==> src/rtl/ro_puf_pkg.sv <==
// ============================================================================
// Module  : ro_puf_pkg
// Brief   : Shared types, default widths and timing helper for the RO-PUF
//           measurement sequencer.
// Revision: 1.0 - initial release
// ============================================================================
`default_nettype none

package ro_puf_pkg;

  typedef enum logic [2:0] {
    S_IDLE   = 3'd0,
    S_CLEAR  = 3'd1,
    S_RUN    = 3'd2,
    S_SETTLE = 3'd3,
    S_SAMPLE = 3'd4,
    S_DONE   = 3'd5
  } ro_puf_state_t;

  localparam int RO_SEL_W = 4;
  localparam int RO_CNT_W = 8;

  // One response bit costs CLEAR + window + settle + SAMPLE cycles.
  function automatic int ro_puf_period(input int window, input int settle);
    return window + settle + 2;
  endfunction

endpackage

`default_nettype wire

==> src/rtl/ro_puf_win_timer.sv <==
// ============================================================================
// Module  : ro_puf_win_timer
// Brief   : Loadable down-counter; done is high while the count is zero.
// Revision: 1.0 - initial release
// ============================================================================
`default_nettype none

module ro_puf_win_timer #(
  parameter int W = 4
) (
  input  logic         clk,
  input  logic         rst,
  input  logic         load,
  input  logic [W-1:0] load_val,
  output logic         done
);

  logic [W-1:0] cnt;

  always_ff @(posedge clk or posedge rst) begin
    if (rst) begin
      cnt <= '0;
    end else if (load) begin
      cnt <= load_val;
    end else if (cnt != '0) begin
      cnt <= cnt - W'(1);
    end
  end

  assign done = (cnt == '0);

endmodule

`default_nettype wire

==> src/rtl/ro_puf_ctrl.sv <==
// ============================================================================
// Module  : ro_puf_ctrl
// Brief   : Cycle-counted RO-PUF measurement sequencer (clear/run/settle/sample
//           per response bit, then a valid/ready response handshake).
// Revision: 1.0 - initial release
// ============================================================================
`default_nettype none

module ro_puf_ctrl
  import ro_puf_pkg::*;
#(
  parameter int N_BITS = 8,
  parameter int SEL_W  = RO_SEL_W,
  parameter int CNT_W  = RO_CNT_W,
  parameter int WINDOW = 1024,
  parameter int SETTLE = 4
) (
  input  logic              clk,
  input  logic              rst,
  input  logic              start,
  input  logic              abort,
  input  logic [SEL_W-1:0]  challenge,
  input  logic [CNT_W-1:0]  count1,
  input  logic [CNT_W-1:0]  count2,
  input  logic              resp_ready,
  output logic [SEL_W-1:0]  sel,
  output logic              cnt_clr,
  output logic              ro_en,
  output logic              busy,
  output logic [N_BITS-1:0] resp,
  output logic              resp_valid
);

  localparam int TMAX = (WINDOW > SETTLE) ? WINDOW : SETTLE;
  localparam int TW   = $clog2(TMAX + 1);
  localparam int IW   = (N_BITS > 1) ? $clog2(N_BITS) : 1;

  localparam logic [TW-1:0] WIN_LOAD = TW'(WINDOW - 1);
  localparam logic [TW-1:0] SET_LOAD = TW'(SETTLE - 1);
  localparam logic [IW-1:0] LAST_IDX = IW'(N_BITS - 1);

  ro_puf_state_t state, next_state;
  logic [IW-1:0] idx;
  logic          tmr_load;
  logic [TW-1:0] tmr_val;
  logic          tmr_done;
  logic          abort_hit;

  assign abort_hit = abort && (state != S_IDLE);

  ro_puf_win_timer #(.W(TW)) u_timer (
    .clk      (clk),
    .rst      (rst),
    .load     (tmr_load),
    .load_val (tmr_val),
    .done     (tmr_done)
  );

  always_ff @(posedge clk or posedge rst) begin
    if (rst) state <= S_IDLE;
    else     state <= next_state;
  end

  // The timer is loaded on the edge entering RUN/SETTLE so its first
  // in-state value is LOAD, giving exactly LOAD+1 cycles before done.
  always_comb begin
    next_state = state;
    tmr_load   = 1'b0;
    tmr_val    = WIN_LOAD;
    unique case (state)
      S_IDLE:   if (start) next_state = S_CLEAR;
      S_CLEAR: begin
        next_state = S_RUN;
        tmr_load   = 1'b1;
      end
      S_RUN: if (tmr_done) begin
        next_state = S_SETTLE;
        tmr_load   = 1'b1;
        tmr_val    = SET_LOAD;
      end
      S_SETTLE: if (tmr_done) next_state = S_SAMPLE;
      S_SAMPLE: next_state = (idx == LAST_IDX) ? S_DONE : S_CLEAR;
      S_DONE:   if (resp_ready) next_state = S_IDLE;
      default:  next_state = S_IDLE;
    endcase
    if (abort_hit) next_state = S_IDLE;
  end

  // Outputs are decoded from next_state so they line up with the state register.
  always_ff @(posedge clk or posedge rst) begin
    if (rst) begin
      sel        <= '0;
      cnt_clr    <= 1'b0;
      ro_en      <= 1'b0;
      busy       <= 1'b0;
      resp       <= '0;
      resp_valid <= 1'b0;
      idx        <= '0;
    end else begin
      cnt_clr    <= (next_state == S_CLEAR);
      ro_en      <= (next_state == S_RUN);
      busy       <= (next_state != S_IDLE);
      resp_valid <= (next_state == S_DONE);
      if (abort_hit) begin
        resp <= '0;
        idx  <= '0;
      end else begin
        unique case (state)
          S_IDLE: if (start) begin
            resp <= '0;
            idx  <= '0;
            sel  <= challenge;
          end
          S_SAMPLE: begin
            resp[idx] <= (count1 > count2);
            if (idx != LAST_IDX) begin
              idx <= idx + IW'(1);
              sel <= sel + SEL_W'(1);
            end
          end
          default: ;
        endcase
      end
    end
  end

endmodule

`default_nettype wire

==> config.mk <==
export PLATFORM = ihp-sg13g2
export DESIGN_NAME = ro_puf_ctrl
export DESIGN_NICKNAME = d
export VERILOG_FILES = /design/src/rtl/ro_puf_pkg.sv /design/src/rtl/ro_puf_win_timer.sv /design/src/rtl/ro_puf_ctrl.sv
export SDC_FILE = /design/constraint.sdc
export NUM_CORES = 1
export LEC_CHECK = 0
export BUFFER_PORTS_ARGS = -buffer_cell sg13g2_buf_4
export CAP_MARGIN = 20
export CELL_PAD_IN_SITES_DETAIL_PLACEMENT = 1
export CELL_PAD_IN_SITES_GLOBAL_PLACEMENT = 1
export CORE_ASPECT_RATIO = 0.9
export CORE_UTILIZATION = 44
export CTS_CLUSTER_SIZE = 7
export DETAILED_ROUTE_END_ITERATION = 8
export GPL_TIMING_DRIVEN = 0
export HOLD_SLACK_MARGIN = 0.1
export PLACE_DENSITY_LB_ADDON = 0.1
export SLEW_MARGIN = 20
export SYNTH_ARGS = -nofsm -noshare
export SYNTH_HDL_FRONTEND = slang
export SYNTH_SLANG_ARGS = --single-unit
==> constraint.sdc <==
create_clock -name clk -period 1.4 [get_ports clk]
set_input_delay 0.07 -clock clk [delete_from_list [all_inputs] [get_ports clk]]
set_output_delay 0.07 -clock clk [all_outputs]
set_load 0.01 [all_outputs]
==> summary.md, run 1 <==
| Metric | Value |
|---|---|
| Status | finished clean |
| Overall Power | 2.69 mW |
| Num rows | 22 |
| Static Leak | between 150 and 200 nW |
| Clock-pin slew on the worst setup and hold paths | 40 ps |
| Post-synthesis sequential area ratio | 44.3% |
| Fin crit share | 95.6% |
| Post-Syn Nets | 252 |
| Peak fanout along the critical path | 8 |
| Most used DFF post-synth | dfrbpq_1 |
| Placed wire-length estimate | 5850 um |
| Max-fanout violation count | 0 |
| Nets | around 340 |
| CTS root buf | buf_4 |
| XOR/XNOR share of the synthesized area | 1.99% |
| Final Setup Violations | 0 |
| Critical Path RT | around 1500 ps |
| # Taps | 0 |
| Share of cells above drive strength 1 | around 28% |
| Slew @ Worst Pin | 258 ps |
| Max-Cap Viols | 0 |
| Post-synthesis register bit count | 33 |
| Main combinational cell family by area after synthesis | simple AND/OR/NAND/NOR gates |
| Clock buffer depth | 2 |
| GPL Wtd Cong | 0.478 |
| Crit Path Category | primary input to flip-flop |
| Max stage delay cell, worst path | dlygate4sd3_1 |
| Chip height | 121 um |
| H-tree lvl count | 3 |
| CTS tree | done |
| Syn_area_per_cell | approximately 16 um^2 |
| Worst Skew | 8.11 ps |
| Clock Latency Late Sink | 230 ps |
| Max-slew headroom | 89.7% |
| Layout area overhead | 32.9% |
| 1st-pass router iterations | 4 |
| CP endpoint kind | flip-flop |
| Grt total ovfl | 0 |
| WP data arrival | ~1500 ps |
| Multiplexer share of the synthesized area | less than 1% |
| Die width | around 130 um |
| Ys Warns | 1 |
| CTS Buf Count | 9 |
| Fmax | 0.747 GHz |
| Worst stage delay on the critical path | 360 ps |
| Worst hold slack | ~120 ps |
| Simple-gate area share of the yosys netlist | a little under a third |
| Routed WL per cell | 26.0 um |
| Die Area | 15900 um^2 |
| I/O pin total | 41 |
| Post-Synthesis Cells | around 230 |
| Yosys cell types | 32 |
| Largest net degree at the start of global routing | 9 |
| First-pass GRT wire length | 13100 um |
| Post-Synthesis Cell Area | approximately 3700 um^2 |
| PortBufs | 39 |
| Number of global-route vias before repair | 2043 |
| Starting Density | 46.0% |
| Vias per cell | 6.02 |
| Max-slew violations | 0 |
| Core area | 7940 um^2 |
| DRT iter0 DRCs | 59 |
| Power density cells | 554 nW/um^2 |
| Max VDD drop | roughly 5200 uV |
| Startpoint Class | primary input |
| Compound-Gate Fraction of Synth Area | 12.7% |
| Worst min-delay path class | primary input to flip-flop |
| Post-route minimum period | 1340 ps |
| Clock sinks | 33 |
| Routed wire length | 8210 um |
| Unrepaired setup endpoints after global routing | no |
| Total global routing track utilization | 7.42% |
| Initial antenna violation count | 0 |
| CP Cell Sequence | dlygate4sd3_1 > buf_4 > buf_1 > nor2b_2 > a22oi_1 > nor2b_1 > buf_1 > buf_4 > mux2_1 > nand2b_1 |
| Hold Fails Final Rpt | 0 |
| Antenna viol nets, final | 0 |
| # diodes | 0 |
| Vias | 1901 |
| Residual DRC | 0 |
## cells in the final DEF (no fill, tap or decap), drive strengths merged
cell type,n
xnor2,4
and2,6
xor2,1
dlygate4sd3,6
o21ai,31
nand3,16
a21oi,8
nor2b,9
or4,3
a22oi,7
nand2b,12
buf,90
nor3,6
and3,3
a221oi,1
nand4,12
nand2,14
nor2,12
mux2,1
nand3b,11
inv,20
nor4,9
a21o,1
dfrbpq,33
## report_power, final
| group | switching [mW] | internal (mW) | total (mW) |
|---|---|---|---|
| sequential | 0.0768 | 1.43 | 1.51 |
| combinational | 0.302 | 0.385 | 0.687 |
| clock | 0.249 | 0.250 | 0.499 |
## layer usage
layer	track usage (%)	routed length (um)	vias to the layer above
Metal1	-	-	1007
Metal2	19.9	4650	869
Metal3	11.2	3450	25
Metal4	0	105	0
Metal5	0	0	-
## synthesized netlist by cell type, types with 2 or more instances
library cell	number	share of area [%]
dfrbpq_1	33	44
o21ai_1	31	7.7
nand3_1	16	4.0
inv_1	13	1.9
nand2_1	12	2.4
nand2b_1	12	3.0
nand4_1	12	3.6
nand3b_1	11	3.8
nor2_1	11	2.2
nor2b_1	8	2.0
nor4_1	8	2.4
a21oi_1	7	1.7
a22oi_1	7	2.1
and2_1	6	1.5
buf_4	5	2.0
buf_8	5	3.2
nor3_1	5	1.2
xnor2_1	4	1.6
and3_1	3	1.0
or4_1	3	1.2
buf_1	2	0.40
buf_16	2	2.5
nand2_2	2	0.60
## worst max-delay path: cells and delay by family
family                 cells  cell delay (ps)
multiplexers               1              170
buffers and inverters      5              810
AND/OR/NAND/NOR            3              310
AO/OA/AOI/OAI              1              100
## repair_timing
item                                    CTS  global route
setup buffers                             2            10
hold buffers                              6             0
gates resized for setup                  17            10
endpoints found under the setup margin   17            16
endpoints found under the hold margin     6             0
pin swaps                                 2             9
## flip-flops by register name (all words and copies together) (netlist names)
name	cells
u_timer.cnt	11
resp	8
sel	4
idx	3
state	3
busy	1
cnt_clr	1
resp_valid	1
ro_en	1
## through the flow
stage / instance area, um^2 / setup TNS [ps] / setup WS, ps / util, % / instances
6_report: 4860 / 0 / 61.1 / 61.1 / 316
4_1_cts: 4740 / 0 / 7.31 / 59.6 / 306
3_3_place_gp: 4220 / 0 / 100 / 53.1 / 266
3_5_place_dp: 4330 / -2700 / -287 / 54.6 / 282
2_1_floorplan: 3650 / 0 / 294 / - / 227
5_1_grt: 4860 / 0 / 4.01 / 61.1 / 316
## cell type report
class / instances / area, um^2
plain buffers: 14 / 296
clock buffers: 9 / 131
clock inverters: 7 / 38.1
fillers: 523 / 3090
inverters: 13 / 70.8
multi-input cells: 167 / 1750
flip-flops and latches: 33 / 1620
repair buffers: 73 / 945
## worst paths after layout
| kind | start | endpoint | slack [ps] | depth (start not counted) |
|---|---|---|---|---|
| setup / recovery | abort | sel[0]$_DFFE_PP0P_ | 60 | 10 |
| min in group asynchronous | rst | state[2]$_DFF_PP0_ | 240 | 3 |
| hold / removal | challenge[1] | sel[1]$_DFFE_PP0P_ | 120 | 3 |
| hold reg to reg | u_timer.cnt[10]$_DFFE_PP0P_ | u_timer.cnt[10]$_DFFE_PP0P_ | 300 | 1 |
| max in group asynchronous | rst | u_timer.cnt[4]$_DFFE_PP0P_ | 760 | 4 |
| setup reg to reg | state[1]$_DFF_PP0_ | resp[4]$_DFFE_PP0P_ | 100 | 10 |
## cell families after synthesis
logic type             Yosys count
AND/OR/NAND/NOR                113
multiplexers                     1
AO/OA/AOI/OAI                   48
buffers and inverters           27
XOR/XNOR                         5
flip-flops                      33
No activity file was read; power rests on OpenSTA's default activity.
==> inputs of run 2 (changes only) <==
- ABC_AREA: unset -> 1
- CORE_UTILIZATION: 44 -> 42
==> run 2 against run 1 <==
Effect of this change: non-clock buffer count is 19 lower; final cell count is 2.5% lower; core utilization is 2.9 points lower; setup slack better by 24 ps; critical endpoint is now busy$_DFF_PP0_; largest cell class is now sequential cells; largest power group unchanged.
==> summary.md, run 2 <==
| Metric | Value |
|---|---|
| WP data arrival | 1420 ps (was 1450 ps) |
| Clock Latency Late Sink | 230 ps (about the same) |
| Grt total ovfl | 0 (unchanged) |
| Cell taking the most area after synthesis | dfrbpq_1 (unchanged) |
| DRT iter0 DRCs | 78 (was 59) |
| Placed wire-length estimate | 5360 um (was 5850 um) |
| CTS root buf | buf_4 (unchanged) |
| CTS tree | done (unchanged) |
| FF-to-FF path depth | 10 (unchanged) |
| R2R Path End | busy$_DFF_PP0_ (was resp[4]$_DFFE_PP0P_) |
| Max-fanout violation count | 0 (unchanged) |
| Most flops, register | u_timer.cnt (unchanged) |
| Die width | 127 um (was 131 um) |
| Yosys top cell area share | 50.5% (was 44.3%) |
| Initial antenna violation count | 0 (unchanged) |
| Startpoint Class | flip-flop (was primary input) |
| Fin cells | 308 (was 316) |
| Peak fanout along the critical path | 4 (was 8) |
| Post-synthesis register bit count | 33 (unchanged) |
| GPL Wtd Cong | 0.541 (was 0.478) |
| Most used DFF post-synth | dfrbpq_1 (unchanged) |
| First-pass GRT wire length | 11500 um (was 13100 um) |
| Layout area overhead | 32.4% (was 32.9%) |
| Area after DPL | 3840 um^2 (was 4330 um^2) |
| Core area | 7280 um^2 (was 7940 um^2) |
| Worst hold slack | 147 ps (was 124 ps) |
| Residual DRC | 0 (unchanged) |
| Routed WL per cell | 22.9 um (was 26.0 um) |
| Critical Path RT | 1510 ps (about the same) |
| 1st-pass router iterations | 4 (unchanged) |
| Power density cells | 652 nW/um^2 (was 554 nW/um^2) |
| Flip-flop count of the largest register after layout | 11 (unchanged) |
| Post-route cell area | 4230 um^2 (was 4860 um^2) |
| Number of global-route vias before repair | 1841 (was 2043) |
| Share of cells above drive strength 1 | 22.1% (was 27.5%) |
| Hold path cells | 4 (was 3) |
| DRT Metal2 WL | 4060 um (was 4650 um) |
| WL Metal3 | 2930 um (was 3450 um) |
| Post-synthesis sequential area ratio | 50.5% (was 44.3%) |
| Hold Fails Final Rpt | 0 (unchanged) |
| Overall Power | 2.76 mW (was 2.69 mW) |
| Yosys cell types | 26 (was 32) |
| Min setup slack post-route | 84.9 ps (was 61.1 ps) |
| Top-count cell post-synth | inv_1 (was dfrbpq_1) |
| Chip height | 118 um (was 121 um) |
| I/O pin total | 41 (unchanged) |
| Post-Place Worst Slack | -165 ps (was -287 ps) |
| Ys Warns | 1 (unchanged) |
| Metal4 WL | 55 um (was 105 um) |
| Static Leak | 183 nW (was 199 nW) |
| Largest net degree at the start of global routing | 9 (unchanged) |
| Dpl cells | 274 (was 282) |
| Nets | 328 (was 336) |
| Clock sinks | 33 (unchanged) |
| Total global routing track utilization | 7.00% (was 7.42%) |
| Largest regs | u_timer.cnt: 11 flops, resp: 8 flops, sel: 4 flops (unchanged) |
| Vias | 1721 (was 1901) |
| Crit Path Category | flip-flop to flip-flop (was primary input to flip-flop) |
| CP endpoint kind | flip-flop (unchanged) |
| HP Start | count2[7] (was challenge[1]) |
| Max-slew headroom | 90.8% (was 89.7%) |
| Vias per cell | 5.59 (was 6.02) |
| Post-route minimum period | 1320 ps (was 1340 ps) |
| Most common cell after layout, fill and taps aside | buf_4 (unchanged) |
| Area contributors post-synth | dfrbpq_1 51%, nand2_1 7.0%, inv_1 6.5% (was dfrbpq_1 44%, o21ai_1 7.7%, nand3_1 4.0%) |
| Antenna viol nets, final | 0 (unchanged) |
| Max-slew violations | 0 (unchanged) |
| Post-Synthesis Cells | 225 (was 227) |
| CTS Buf Count | 9 (unchanged) |
| Max VDD drop | 5530 uV (was 5220 uV) |
| Worst min-delay path class | primary input to flip-flop (unchanged) |
| Clock buffer depth | 2 (unchanged) |
| R2r startpoint | u_timer.cnt[0]$_DFFE_PP0P_ (was state[1]$_DFF_PP0_) |
| Die Area | 15000 um^2 (was 15900 um^2) |
| Fin crit share | 93.9% (was 95.6%) |
| Hold path endpoint | resp[7]$_DFFE_PP0P_ (was sel[1]$_DFFE_PP0P_) |
| Most instantiated cells after synthesis | 38 x inv_1, 33 x dfrbpq_1, 31 x nand2_1 (was 33 x dfrbpq_1, 31 x o21ai_1, 16 x nand3_1) |
| Worst Skew | 7.53 ps (was 8.11 ps) |
| Commonest cells after routing, fill and taps aside | 49 x buf_4, 44 x inv_1, 32 x dfrbpq_1, 31 x nand2_1, 22 x nor2_1 (was 59 x buf_4, 31 x o21ai_1, 30 x dfrbpq_1, 21 x buf_1, 20 x inv_1) |
| Clock-pin slew on the worst setup and hold paths | 40 ps (about the same) |
| # diodes | 0 (unchanged) |
| Fmax | 0.760 GHz (was 0.747 GHz) |
| Final Setup Violations | 0 (unchanged) |
| Num rows | 21 (was 22) |
| H-tree lvl count | 3 (unchanged) |
| Post-Syn Nets | 250 (was 252) |
| Post-Synthesis Cell Area | 3200 um^2 (was 3650 um^2) |
| Core Util, Final | 58.2% (was 61.1%) |
| # Taps | 0 (unchanged) |
| Max-Cap Viols | 0 (unchanged) |
| Syn_area_per_cell | 14.2 um^2 (was 16.1 um^2) |
| Status | finished clean (unchanged) |
| R2R Setup Slk | 80 ps (was 100 ps) |
| PortBufs | 40 (was 39) |
| Starting Density | 44.0% (was 46.0%) |
| Setup Total Neg Slack | 0 ps (unchanged) |
| Slew @ Worst Pin | 231 ps (was 258 ps) |
| Routed wire length | 7050 um (was 8210 um) |
==> run 2: worst max-delay path by stage <==
stage                                           from                    endpoint  cells past startpoint
after floorplan           u_timer.cnt[0]$_DFFE_PP0P_              busy$_DFF_PP0_                      8
after global placement    u_timer.cnt[0]$_DFFE_PP0P_  u_timer.cnt[7]$_DFFE_PP0P_                      6
after detailed placement  u_timer.cnt[0]$_DFFE_PP0P_  u_timer.cnt[4]$_DFFE_PP0P_                      8
after CTS                 u_timer.cnt[0]$_DFFE_PP0P_  u_timer.cnt[4]$_DFFE_PP0P_                      9
after global routing      u_timer.cnt[0]$_DFFE_PP0P_              busy$_DFF_PP0_                     10
final                     u_timer.cnt[0]$_DFFE_PP0P_              busy$_DFF_PP0_                     10
==> run 2: cell families after synthesis <==
kind of cell / share of synthesized area [%]
simple gates: 27.3
compound gates: 14.3
buf+inv: 6.92
flops: 50.5
xor+xnor: 0.908
==> run 2: layout make-up <==
cell class / instances / area [um^2]
inverter: 39 / 216
buffer: 1 / 9.07
clock buffer: 9 / 131
timing repair buffer: 67 / 853
clock inverter: 7 / 38.1
multi-input combinational: 152 / 1370
sequential: 33 / 1620
fill: 516 / 3040
==> run 2: critical path, stage by stage, from the launching register on <==
cell      delay [ps]
dfrbpq_2         200
nor2_2            80
nand4_1          100
buf_2            110
nor3_2           140
nand4_1          150
buf_2            130
nand2_2           40
nand3b_1         130
nand2_2           60
nand2_2           50
==> run 2: power by group <==
part / total [mW] / switching, mW / internal, mW
logic: 0.692 / 0.378 / 0.313
registers: 1.58 / 0.0787 / 1.51
clock network: 0.487 / 0.236 / 0.250
total: 2.76 / 0.694 / 2.07
==> run 2: repair_timing <==
action	4_1_cts	5_1_grt
pin swaps	2	5
endpoints found under the setup margin	20	23
setup buffers	5	7
resized for setup	2	4
endpoints found under the hold margin	6	0
hold buffers	6	0
==> run 2: per-layer routing <==
metal	track usage, %	share of wire [%]
Metal2	17.7	58
Metal3	11.0	42
Metal4	0	0.78
Metal5	0	0
==> inputs of run 3 (changes only) <==
- GPL_ROUTABILITY_DRIVEN: unset -> 0
- PLACE_DENSITY: unset -> 0.85
- PLACE_DENSITY_LB_ADDON: 0.1 -> unset
==> run 3 against run 2 <==
Effect of this change: critical endpoint unchanged; cell area shrank 0.39%; via count shrank 1.1%; largest power group unchanged; non-clock buffer count shrank 2; wire length grew 1.5%; power grew 0.96%; worst hold slack lost 20 ps; sequential power is essentially flat; combinational power grew 3.3%.
==> summary.md, run 3 (synthesis gave the netlist of run 2 again) <==
| Metric | Value |
|---|---|
| CTS root buf | buf_4 (unchanged) |
| Die Area | 15000 um^2 (unchanged) |
| Area after DPL | 3840 um^2 (unchanged) |
| PortBufs | 40 (unchanged) |
| Critical Path RT | 1500 ps (was 1510 ps) |
| Max VDD drop | 5550 uV (was 5530 uV) |
| Nets | 326 (was 328) |
| Max-slew violations | 0 (unchanged) |
| First-pass GRT wire length | 11600 um (was 11500 um) |
| Starting Density | 44.0% (unchanged) |
| Max stage delay cell, worst path | dfrbpq_2 (unchanged) |
| Buf+Inv Stages, Crit Path | 2 (unchanged) |
| Slew @ Worst Pin | 241 ps (was 231 ps) |
| Grt total ovfl | 0 (unchanged) |
| # Taps | 0 (unchanged) |
| CP Cell Sequence | nor2_2 > nand4_1 > buf_2 > nor3_2 > nand4_1 > buf_2 > nand2_2 > nand3b_1 > nand2_2 > nand2_2 (unchanged) |
| Clock buffer depth | 2 (unchanged) |
| Commonest cells after routing, fill and taps aside | 50 x buf_4, 44 x inv_1, 32 x dfrbpq_1, 31 x nand2_1, 22 x nor2_1 (was 49 x buf_4, 44 x inv_1, 32 x dfrbpq_1, 31 x nand2_1, 22 x nor2_1) |
| Hold Fails Final Rpt | 0 (unchanged) |
| Clock sinks | 33 (unchanged) |
| Most common cell after layout, fill and taps aside | buf_4 (unchanged) |
| Core area | 7280 um^2 (unchanged) |
| Max-Cap Viols | 0 (unchanged) |
| Routed WL per cell | 23.4 um (was 22.9 um) |
| Max-slew headroom | 90.4% (was 90.8%) |
| Worst stage delay on the critical path | 210 ps (was 200 ps) |
| Core Util, Final | 58.0% (was 58.2%) |
| Power density cells | 661 nW/um^2 (was 652 nW/um^2) |
| Antenna viol nets, final | 0 (unchanged) |
| CP most frequent cell | nand2_2 (unchanged) |
| Number of global-route vias before repair | 1881 (was 1841) |
| Vias | 1702 (was 1721) |
| Post-route cell area | 4220 um^2 (was 4230 um^2) |
| Fmax | 0.790 GHz (was 0.760 GHz) |
| Status | finished clean (unchanged) |
| Worst hold slack | 127 ps (was 147 ps) |
| Chip height | 118 um (unchanged) |
| Clock-pin slew on the worst setup and hold paths | 40 ps (about the same) |
| Post-route minimum period | 1270 ps (was 1320 ps) |
| Die width | 127 um (unchanged) |
| Setup Total Neg Slack | 0 ps (unchanged) |
| Num rows | 21 (unchanged) |
| CP endpoint kind | flip-flop (unchanged) |
| CTS tree | done (unchanged) |
| CTS Buf Count | 9 (unchanged) |
| # diodes | 0 (unchanged) |
| Final Setup Violations | 0 (unchanged) |
| H-tree lvl count | 3 (unchanged) |
| Fin crit share | 90.4% (was 93.9%) |
| Share of cells above drive strength 1 | 23.5% (was 22.1%) |
| 1st-pass router iterations | 4 (unchanged) |
| I/O pin total | 41 (unchanged) |
| Crit Path Category | flip-flop to flip-flop (unchanged) |
| Residual DRC | 0 (unchanged) |
| Flip-flop count of the largest register after layout | 11 (unchanged) |
| Overall Power | 2.79 mW (was 2.76 mW) |
| Layout area overhead | 31.9% (was 32.4%) |
| Placed wire-length estimate | 5410 um (was 5360 um) |
| Clock Latency Late Sink | 220 ps (was 230 ps) |
| Total global routing track utilization | 7.03% (was 7.00%) |
| Peak fanout along the critical path | 4 (unchanged) |
| Largest regs | u_timer.cnt: 11 flops, resp: 8 flops, sel: 4 flops (unchanged) |
| Static Leak | 181 nW (was 183 nW) |
| Most flops, register | u_timer.cnt (unchanged) |
| Initial antenna violation count | 0 (unchanged) |
| Crit-path leading delay family | simple AND/OR/NAND/NOR gates (unchanged) |
| Max-fanout violation count | 0 (unchanged) |
| Largest net degree at the start of global routing | 9 (unchanged) |
| WP data arrival | 1370 ps (was 1420 ps) |
| Routed wire length | 7160 um (was 7050 um) |
| DRT iter0 DRCs | 71 (was 78) |
| Vias per cell | 5.56 (was 5.59) |
| Worst min-delay path class | primary input to flip-flop (unchanged) |
| Startpoint Class | flip-flop (unchanged) |
| Worst Skew | 5.49 ps (was 7.53 ps) |
==> run 3: cell count changes in the layout (fill, tap and decap cells not counted) <==
| cell | delta |
|---|---|
| buf_1 | -3 |
| buf_2 | +2 |
| a21oi_1 | -1 |
| a21oi_2 | +1 |
| buf_4 | +1 |
| buf_8 | -1 |
| dlygate4sd3_1 | -1 |
| nor3_1 | -1 |
| nor3_2 | +1 |
==> run 3: final cells by class <==
type,count,area (um^2)
Clock inverter,7,38.1
Clock buffer,9,131
Inverter,39,216
Multi-Input combinational cell,152,1380
Fill cell,534,3060
Timing Repair Buffer,65,824
Sequential cell,33,1620
Buffer,1,9.07
==> run 3: report_power, final <==
group | total, mW | switching [mW] | internal, mW
registers | 1.58 | 0.0780 | 1.51
clock network | 0.490 | 0.240 | 0.250
logic | 0.715 | 0.399 | 0.317
total | 2.79 | 0.717 | 2.07
==> run 3: metal layers <==
| layer | up-vias | GRT usage [%] | wire, um |
|---|---|---|---|
| Metal5 | - | 0 | 0 |
| Metal4 | 0 | 0 | 64 |
| Metal3 | 12 | 10.1 | 2740 |
| Metal2 | 765 | 19.1 | 4360 |
| Metal1 | 925 | - | - |
==> run 3: worst min-delay path: stages <==
cell     delay (ps)
buf_4            60
o21ai_1         120
o21ai_1          60
==> run 3: stage by stage <==
stage | instances | setup WS [ps]
after CTS | 300 | 23.5
after detailed placement | 274 | -148
final | 306 | 135
after floorplan | 225 | 148
after global placement | 265 | -51.0
after global routing | 306 | -19.2
==> run 3: path summary, 6_finish.rpt <==
| check | from | endpoint | slack, ps | cells after the start |
|---|---|---|---|---|
| worst max-delay path | u_timer.cnt[0]$_DFFE_PP0P_ | busy$_DFF_PP0_ | 130 | 10 |
| worst min-delay path | count1[7] | resp[7]$_DFFE_PP0P_ | 130 | 3 |
| worst max register to register | u_timer.cnt[0]$_DFFE_PP0P_ | busy$_DFF_PP0_ | 130 | 10 |
| worst min register to register | resp[2]$_DFFE_PP0P_ | resp[2]$_DFFE_PP0P_ | 300 | 2 |
| max in group asynchronous | rst | busy$_DFF_PP0_ | 780 | 4 |
| min in group asynchronous | rst | idx[2]$_DFFE_PP0P_ | 270 | 3 |
==> run 3: repair_timing <==
item                                    CTS  global route
hold buffers                              5             0
endpoints found under the setup margin   20            24
pin swaps                                 2             4
gates resized for setup                   2            10
setup buffers                             5             6
endpoints found under the hold margin     5             0
